[src/rtl/spi_rdid_engine.sv]
// SPI mode-0 master for the M25P16 RDID (0x9F) command; returns the three JEDEC ID bytes.
// The ID registers update only in the DONE cycle, so the display never sees a partial ID.
module spi_rdid_engine #(
  parameter int unsigned CLK_DIV   = 2,
  parameter int unsigned DESEL_CYC = 5
) (
  input  logic       CCLK,
  input  logic       reset,
  input  logic       start,
  input  logic       SPIMISO,
  output logic       SPICLK,
  output logic       SPIMOSI,
  output logic       cs_prom_n,
  output logic       busy,
  output logic       done,
  output logic [7:0] man_id,
  output logic [7:0] mem_type,
  output logic [7:0] mem_cap
);

  localparam logic [7:0] RDID     = 8'h9F;
  localparam logic [7:0] DIV_LAST = 8'(CLK_DIV - 1);
  localparam int         DW       = (DESEL_CYC < 1) ? 1 : $clog2(DESEL_CYC + 1);
  localparam logic [DW-1:0] DESEL_INIT = DW'(DESEL_CYC);

  typedef enum logic [2:0] {IDLE, SETUP, SHIFT, HOLD, DONE} state_t;

  state_t        state, state_nx;
  logic [7:0]    div_cnt, div_cnt_nx;
  logic [4:0]    bit_cnt, bit_cnt_nx;
  logic [4:0]    bit_inc;
  logic [DW-1:0] desel_cnt, desel_cnt_nx;
  logic [23:0]   shadow, shadow_nx;
  logic          sclk_nx, mosi_nx, cs_nx, busy_nx, done_nx;
  logic [7:0]    man_nx, type_nx, cap_nx;
  logic          div_end;

  assign div_end = (div_cnt == DIV_LAST);
  assign bit_inc = bit_cnt + 5'd1;

  always_comb begin
    state_nx     = state;
    div_cnt_nx   = div_cnt;
    bit_cnt_nx   = bit_cnt;
    desel_cnt_nx = desel_cnt;
    shadow_nx    = shadow;
    sclk_nx      = SPICLK;
    mosi_nx      = SPIMOSI;
    cs_nx        = cs_prom_n;
    busy_nx      = busy;
    done_nx      = 1'b0;
    man_nx       = man_id;
    type_nx      = mem_type;
    cap_nx       = mem_cap;

    // Deselect timer free-runs down to zero; DONE reloads it below.
    if (desel_cnt != '0) desel_cnt_nx = desel_cnt - 1'b1;

    unique case (state)
      IDLE: begin
        if (start && (desel_cnt == '0)) begin
          state_nx   = SETUP;
          div_cnt_nx = '0;
          cs_nx      = 1'b0;
          busy_nx    = 1'b1;
          sclk_nx    = 1'b0;
          mosi_nx    = RDID[7];
        end
      end
      SETUP: begin
        if (div_end) begin
          state_nx   = SHIFT;
          div_cnt_nx = '0;
          bit_cnt_nx = '0;
        end else begin
          div_cnt_nx = div_cnt + 8'd1;
        end
      end
      SHIFT: begin
        div_cnt_nx = div_cnt + 8'd1;
        if (div_end) begin
          div_cnt_nx = '0;
          if (!SPICLK) begin
            // Rising edge: the flash has held MISO stable since the previous fall.
            sclk_nx = 1'b1;
            if (bit_cnt >= 5'd8) shadow_nx = {shadow[22:0], SPIMISO};
          end else if (bit_cnt == 5'd31) begin
            sclk_nx  = 1'b0;
            mosi_nx  = 1'b0;
            state_nx = HOLD;
          end else begin
            sclk_nx    = 1'b0;
            bit_cnt_nx = bit_inc;
            mosi_nx    = (bit_inc < 5'd8) ? RDID[~bit_inc[2:0]] : 1'b0;
          end
        end
      end
      HOLD: begin
        if (div_end) begin
          state_nx     = DONE;
          div_cnt_nx   = '0;
          cs_nx        = 1'b1;
          busy_nx      = 1'b0;
          done_nx      = 1'b1;
          man_nx       = shadow[23:16];
          type_nx      = shadow[15:8];
          cap_nx       = shadow[7:0];
          desel_cnt_nx = DESEL_INIT;
        end else begin
          div_cnt_nx = div_cnt + 8'd1;
        end
      end
      DONE:    state_nx = IDLE;
      default: state_nx = IDLE;
    endcase
  end

  always_ff @(posedge CCLK) begin
    if (reset) begin
      state     <= IDLE;
      div_cnt   <= '0;
      bit_cnt   <= '0;
      desel_cnt <= DESEL_INIT;
      shadow    <= '0;
      SPICLK    <= 1'b0;
      SPIMOSI   <= 1'b0;
      cs_prom_n <= 1'b1;
      busy      <= 1'b0;
      done      <= 1'b0;
      man_id    <= '0;
      mem_type  <= '0;
      mem_cap   <= '0;
    end else begin
      state     <= state_nx;
      div_cnt   <= div_cnt_nx;
      bit_cnt   <= bit_cnt_nx;
      desel_cnt <= desel_cnt_nx;
      shadow    <= shadow_nx;
      SPICLK    <= sclk_nx;
      SPIMOSI   <= mosi_nx;
      cs_prom_n <= cs_nx;
      busy      <= busy_nx;
      done      <= done_nx;
      man_id    <= man_nx;
      mem_type  <= type_nx;
      mem_cap   <= cap_nx;
    end
  end

endmodule

[config.mk]
export PLATFORM = asap7
export DESIGN_NAME = spi_rdid_engine
export DESIGN_NICKNAME = d
export VERILOG_FILES = /design/src/rtl/spi_rdid_engine.sv
export SDC_FILE = /design/constraint.sdc
export NUM_CORES = 1
export LEC_CHECK = 0
export BUFFER_PORTS_ARGS = -buffer_cell BUFx4_ASAP7_75t_R
export CELL_PAD_IN_SITES_DETAIL_PLACEMENT = 2
export CELL_PAD_IN_SITES_GLOBAL_PLACEMENT = 2
export CORE_UTILIZATION = 40
export CORNER = TC
export CTS_BUF_LIST = BUFx4_ASAP7_75t_R
export CTS_CLUSTER_DIAMETER = 15
export DETAILED_ROUTE_END_ITERATION = 8
export PLACE_DENSITY_LB_ADDON = 0.1
export SETUP_SLACK_MARGIN = 30.0
export SYNTH_ARGS = -nofsm -noshare
export SYNTH_HDL_FRONTEND = slang
export SYNTH_SLANG_ARGS = --single-unit
[constraint.sdc]
# times in ps, capacitances in fF
create_clock -name CCLK -period 860 [get_ports CCLK]
set_input_delay 172 -clock CCLK [delete_from_list [all_inputs] [get_ports CCLK]]
set_output_delay 172 -clock CCLK [all_outputs]
set_load 5 [all_outputs]
==> results.py, run 1 <==
metrics = {
    "route": {
        "wl_m4_um": 31,
        "antenna_left": 0,
        "drt_wl_total_um": 762,
        "drtPass1Iterations": 3,
        "wire_per_inst_um": 1.744,
        "wl_m2_um": 341,
        "vias": 2740,
        "drc": 0,
        "drt_iter0_drc": 65,
        "wl_m3_um": 368,
        "viasPerCell": 6.270,
    },
    "setup_path": {
        "cp_cell_sequence": "NAND2x1 > NOR2x2 > AND4x2 > AND2x2 > OA21x2",
        "cp_top_family": "simple AND/OR/NAND/NOR gates",
        "worst-path-buf-inv": 0,
        "worstPathMaxFanout": 48,
        "cp_slowest_cell": "AND4x2",
        "worst_ep_required_time_ps": 911,
        "max_stage_delay_ps": 121,
        "cp.arrival_ps": 432,
        "crit_type": "reg -> reg",
        "end_kind": "flip-flop",
        "cp-start-kind": "flip-flop",
    },
    "placed_design": {
        "post-place-cells": 421,
        "gp_congestion": 0.4953,
        "port_buffers": 32,
        "hpwl_um": 516.3,
        "pre_cts_ws_ps": 469.3,
    },
    "synthesis": {
        "synth_fp_nets": 335,
        "ys_top_cells_by_area": "DFFHQNx1 (47%), OA211x2 (7.3%), NAND2x1 (7.0%)",
        "ys_types": 33,
        "ys_seq_elements": 72,
        "synth_top_area_frac": 0.4680,
        "synth_top_area_cell": "DFFHQNx1",
        "syn_inst": 331,
        "yosysWarnings": 1,
        "syn_avg_cell_area_sq_um": 0.1355,
        "seq_area_frac_synth": 0.4680,
        "synth_flop_cell": "DFFHQNx1",
        "syn_area_sq_um": 44.86,
        "ys_async_sr_fraction": 0,
    },
    "floorplan": {
        "core_area_sq_um": 108.0,
        "initial_core_util": 0.4153,
        "dieArea_sq_um": 158.5,
        "rows": 38,
        "die_y_um": 12.59,
        "pin_count": 33,
        "die_w_um": 12.59,
    },
    "final_layout": {
        "drive_gt1_frac": 0.3629,
        "area_growth_pct": 11.47,
        "stdcell_count": 437,
        "final_core_util": 0.4629,
        "antenna_cells": 0,
        "layout_common_cells": "DFFHQNx1 (72), INVx1 (69), BUFx4 (41)",
        "fin_nets": 360,
        "layout_commonest_cell": "DFFHQNx1",
    },
    "grt": {
        "grt_pass1_vias": 2841,
        "grt_use_total": 0.06225,
        "overflow": 0,
        "grt_max_degree": 49,
        "grt_pass1_wl_um": 1293,
    },
    "timing": {
        "rsz0062_at_grt": "no",
        "setup_viol": 0,
        "whs_ps": 52.53,
        "skew_ps": 4.426,
        "finalCriticalPeriod_ps": 380.9,
        "fmax_mhz": 2625,
        "period_share": 0.4429,
        "finalSetupTns_ps": 0,
        "report.final.slew_viol_count": 0,
        "max_slew.worst_pin.slew_ps": 214.6,
        "slew_headroom": 0.3293,
        "hold_viol_final": 0,
        "fin_ws_ps": 479.1,
    },
    "cts": {
        "clock-sinks": 72,
        "cts.path.max_buffers": 2,
        "insertion_delay_ps": 63,
        "clock-root-buffer": "BUFx4",
        "cts_setup_buffers": 0,
        "holdBufCountCts": 0,
        "path_clk_slew_ps": 23,
        "cts_buffers": 9,
        "cts_resized": 0,
        "htree_num_levels": 3,
        "cts_tree": "built",
    },
    "power_and_ir_drop": {
        "p_per_area_nw_per_um2": 3284,
        "peakVddDrop_v": 0.001209,
        "leakage_nw": 49.99,
    },
    "hold_path": {
        "min_path_type": "reg -> reg",
    },
    "status": {
        "status": "complete, no violations",
    },
    "job": {
        "cap_viol_max_count": 0,
    },
}
==> cell type report <==
cell class,count,area (sq um)
fillers,690,58.03
flip-flops and latches,72,21.00
multi-input cells,170,19.00
repair buffers,32,3.266
inverters,71,3.135
well taps,76,2.216
clock buffers,9,0.9185
clock inverters,7,0.4811
==> through the flow <==
step,total power [mW],cell area [sq um]
6_report,0.1642,50.01
3_3_place_gp,0.1108,48.61
3_5_place_dp,0.1109,48.61
2_1_floorplan,0.1100,44.86
5_1_grt,0.1695,50.01
4_1_cts,0.1659,50.01
==> synthesized netlist by cell type, types with 2 or more instances <==
cell type,instances
OA211x2,28
XNOR2x2,5
BUFx4f,2
INVx1,69
AOI211x1,2
AND5x2,2
OAI22x1,2
OA21x2,10
AND2x2,8
AND4x1,3
INVx2,2
AOI21x1,5
NOR2x1,9
AO22x1,5
DFFHQNx1,72
NAND2x1,36
OR3x1,4
BUFx6f,3
AND4x2,4
AND3x1,9
BUFx3,8
OR5x1,2
AO21x1,9
BUFx2,5
AO22x2,19
==> cell families (layout without fill, tap and decap cells) <==
| logic type | after synthesis | in the layout | synth area share |
|---|---|---|---|
| buffers and inverters | 89 | 119 | 0.1085 |
| AOI/OAI and AO/OA | 82 | 82 | 0.2249 |
| and+or+nand+nor | 82 | 82 | 0.1771 |
| DFF | 72 | 72 | 0.4680 |
| xor gates and xnor gates | 6 | 6 | 0.02145 |
==> power breakdown <==
group	total (mW)	leakage [nW]	switching [mW]	internal (mW)
clock	0.0577	1.56	0.0362	0.0215
sequential	0.100	15.8	0.000876	0.0995
combinational	0.00614	32.7	0.00376	0.00235
total	0.164	50.0	0.0408	0.123
==> routing by layer <==
metal | global-route usage | vias to the layer above | part of all wire
M1 | - | 1142 | -
M2 | 0.1346 | 1504 | 0.45
M3 | 0.1250 | 69 | 0.48
M4 | 0.02342 | 25 | 0.041
M5 | 0.02112 | 0 | 0.028
M6 | 0 | 0 | 0
M7 | 0 | - | 0
==> worst register-to-register path: stages (launching register included) <==
cell      delay, ps
DFFHQNx1         90
NAND2x1          40
NOR2x2           34
AND4x2          122
AND2x2           62
OA21x2           22
==> registers in the layout, indices dropped and copies added, names as in the netlist <==
register / cells
shadow: 24
div_cnt: 8
man_id: 8
mem_cap: 8
mem_type: 8
bit_cnt: 5
desel_cnt: 3
state: 3
SPICLK: 1
SPIMOSI: 1
busy: 1
cs_prom_n: 1
done: 1
==> final timing paths <==
| kind | start | endpoint | slack (ps) | cells after the start |
|---|---|---|---|---|
| max | state[2] | shadow[0] | 479 | 5 |
| min | mem_cap[0] | mem_cap[0] | 53 | 1 |
| max reg2reg | state[2] | shadow[0] | 479 | 5 |
| min reg2reg | mem_cap[0] | mem_cap[0] | 53 | 1 |
Power figures use the tool's default switching activity.
==> run 2, diff against run 1 <==
clock period = 390 ps   (was 860 ps; I/O delays follow)
==> run 2 against run 1 <==
- setup slack worse by 410 ps
- fmax is 20% higher
- sequential power is 120% higher
- flip-flop and latch count stayed put
- final area is 0.64% higher
- die area stayed put
==> results.py, run 2 (synthesized netlist as in run 1, its figures left out) <==
metrics = {
    "status": {
        "status": "complete, no violations",
    },
    "floorplan": {
        "die_w_um": 12.59,
        "rows": 38,
        "die_y_um": 12.59,
        "pin_count": 33,
        "core_area_sq_um": 108.0,
        "dieArea_sq_um": 158.5,
        "initial_core_util": 0.4153,
    },
    "timing": {
        "hold_viol_final": 0,
        "fmax_mhz": 3145,
        "skew_ps": 4.313,
        "slew_headroom": 0.5844,
        "max_slew.worst_pin.slew_ps": 133.0,
        "rsz0062_at_grt": "no",
        "whs_ps": 39.33,
        "report.final.slew_viol_count": 0,
        "setup_viol": 0,
        "finalCriticalPeriod_ps": 317.9,
        "period_share": 0.8152,
        "finalSetupTns_ps": 0,
    },
    "route": {
        "vias": 2797,
        "drtPass1Iterations": 4,
        "drc": 0,
        "antenna_left": 0,
        "wire_per_inst_um": 1.786,
        "viasPerCell": 6.371,
        "drt_iter0_drc": 84,
        "drt_wl_total_um": 784,
    },
    "setup_path": {
        "worst_ep_required_time_ps": 439,
        "rr_startpoint": "div_cnt[4]",
        "cp_slowest_cell": "DFFHQNx1",
        "cp_top_family": "simple AND/OR/NAND/NOR gates",
        "cp_cell_sequence": "AND4x1 > AND5x2 > AND4x2 > BUFx6f > AND2x2 > OA21x2",
        "worstPathMaxFanout": 48,
        "max_stage_delay_ps": 70,
        "end_kind": "flip-flop",
        "crit_type": "reg -> reg",
        "crit_cells": 6,
        "r2r_end": "shadow[0]",
        "crit_start": "div_cnt[4]",
        "cp-start-kind": "flip-flop",
        "ff2ff_path_depth": 6,
        "worstSetupEndpoint": "shadow[0]",
        "r2r_slack_ps": 72,
        "cp.arrival_ps": 367,
        "worst-path-buf-inv": 1,
    },
    "power_and_ir_drop": {
        "clkPwrFrac": 0.355,
        "p_sw_mw": 0.08574,
        "peakVddDrop_v": 0.002359,
        "p_seq_frac": 0.607,
        "p_comb_frac": 0.038,
        "leakage_nw": 50.74,
        "swShare": 0.2352,
        "p_int_mw": 0.2788,
        "p_per_area_nw_per_um2": 7244,
    },
    "placed_design": {
        "place_area_sq_um": 48.93,
        "port_buffers": 32,
        "gp_congestion": 0.4940,
        "hpwl_um": 535.4,
    },
    "final_layout": {
        "drive_gt1_frac": 0.3664,
        "finish.instance_area_sq_um": 50.33,
        "layout_common_cells": "DFFHQNx1 (72), INVx1 (69), BUFx4 (43)",
        "antenna_cells": 0,
        "area_growth_pct": 12.19,
        "layout_commonest_cell": "DFFHQNx1",
        "top_register": "shadow",
        "largest_reg_flops": 24,
        "fin_nets": 363,
    },
    "job": {
        "cap_viol_max_count": 0,
    },
    "grt": {
        "m2_usage": 0.1382,
        "busiest_layer": "M2",
        "m4_usage": 0.01578,
        "overflow": 0,
        "grt_pass1_vias": 2847,
        "grt_pass1_wl_um": 1314,
        "grt_max_degree": 49,
        "globalRoutem3Util": 0.1277,
        "grt_use_total": 0.06278,
    },
    "cts": {
        "cts_buffers": 9,
        "clock-root-buffer": "BUFx4",
        "clock-sinks": 72,
        "cts.path.max_buffers": 2,
        "cts_tree": "built",
        "cts_setup_buffers": 0,
        "holdBufCountCts": 0,
        "insertion_delay_ps": 62,
        "path_clk_slew_ps": 23,
        "htree_num_levels": 3,
        "cts_resized": 0,
    },
    "hold_path": {
        "min_path_type": "in -> reg",
    },
}
run 2: cell count changes in the layout (fill, tap and decap cells not counted), sizes merged:
cell | before | now
INV | 78 | 75
BUF | 41 | 46
run 2: cell type report:
cell class                      instances  area [sq um]
Clock buffer                           11         1.123
Inverter                               71         3.135
Multi-Input combinational cell        170         19.00
Sequential cell                        72         21.00
Timing Repair Buffer                   35         3.587
Clock inverter                          4        0.2770
Fill cell                             688         57.71
Tap cell                               76         2.216
run 2: worst min path at each step:
stage / startpoint / end / slack (ps) / cells after the start
final: reset / div_cnt[0] / 39 / 2
after floorplan: mem_cap[0] / mem_cap[0] / 51 / 1
after detailed placement: mem_cap[0] / mem_cap[0] / 55 / 1
after global placement: mem_cap[0] / mem_cap[0] / 53 / 1
after global routing: reset / div_cnt[0] / 37 / 2
after CTS: reset / div_cnt[0] / 37 / 2
run 2: through the flow:
stage	setup slack, ps	std cells	utilization	total power, mW
after floorplan	97.72	331	-	0.2424
after global placement	72.25	424	0.4529	0.2446
after detailed placement	72.85	424	0.4529	0.2446
after CTS	72.62	439	0.4659	0.3676
after global routing	64.07	439	0.4659	0.3749
final	72.06	439	0.4659	0.3646
run 2: power by group through the flow:
stage | Combinational [mW] | Sequential, mW | Clock (mW)
2_1_floorplan | 0.0122 | 0.230 | 0
3_3_place_gp | 0.0139 | 0.231 | 0
3_5_place_dp | 0.0139 | 0.231 | 0
4_1_cts | 0.0139 | 0.221 | 0.132
5_1_grt | 0.0147 | 0.221 | 0.139
6_report | 0.0137 | 0.221 | 0.129
run 2: metal layers:
layer	vias to the layer above	part of all wire	wire length (um)
M1	1147	-	-
M2	1557	0.45	351
M3	64	0.49	381
M4	29	0.036	28
M5	0	0.028	22
M6	0	0	0
M7	-	0	0
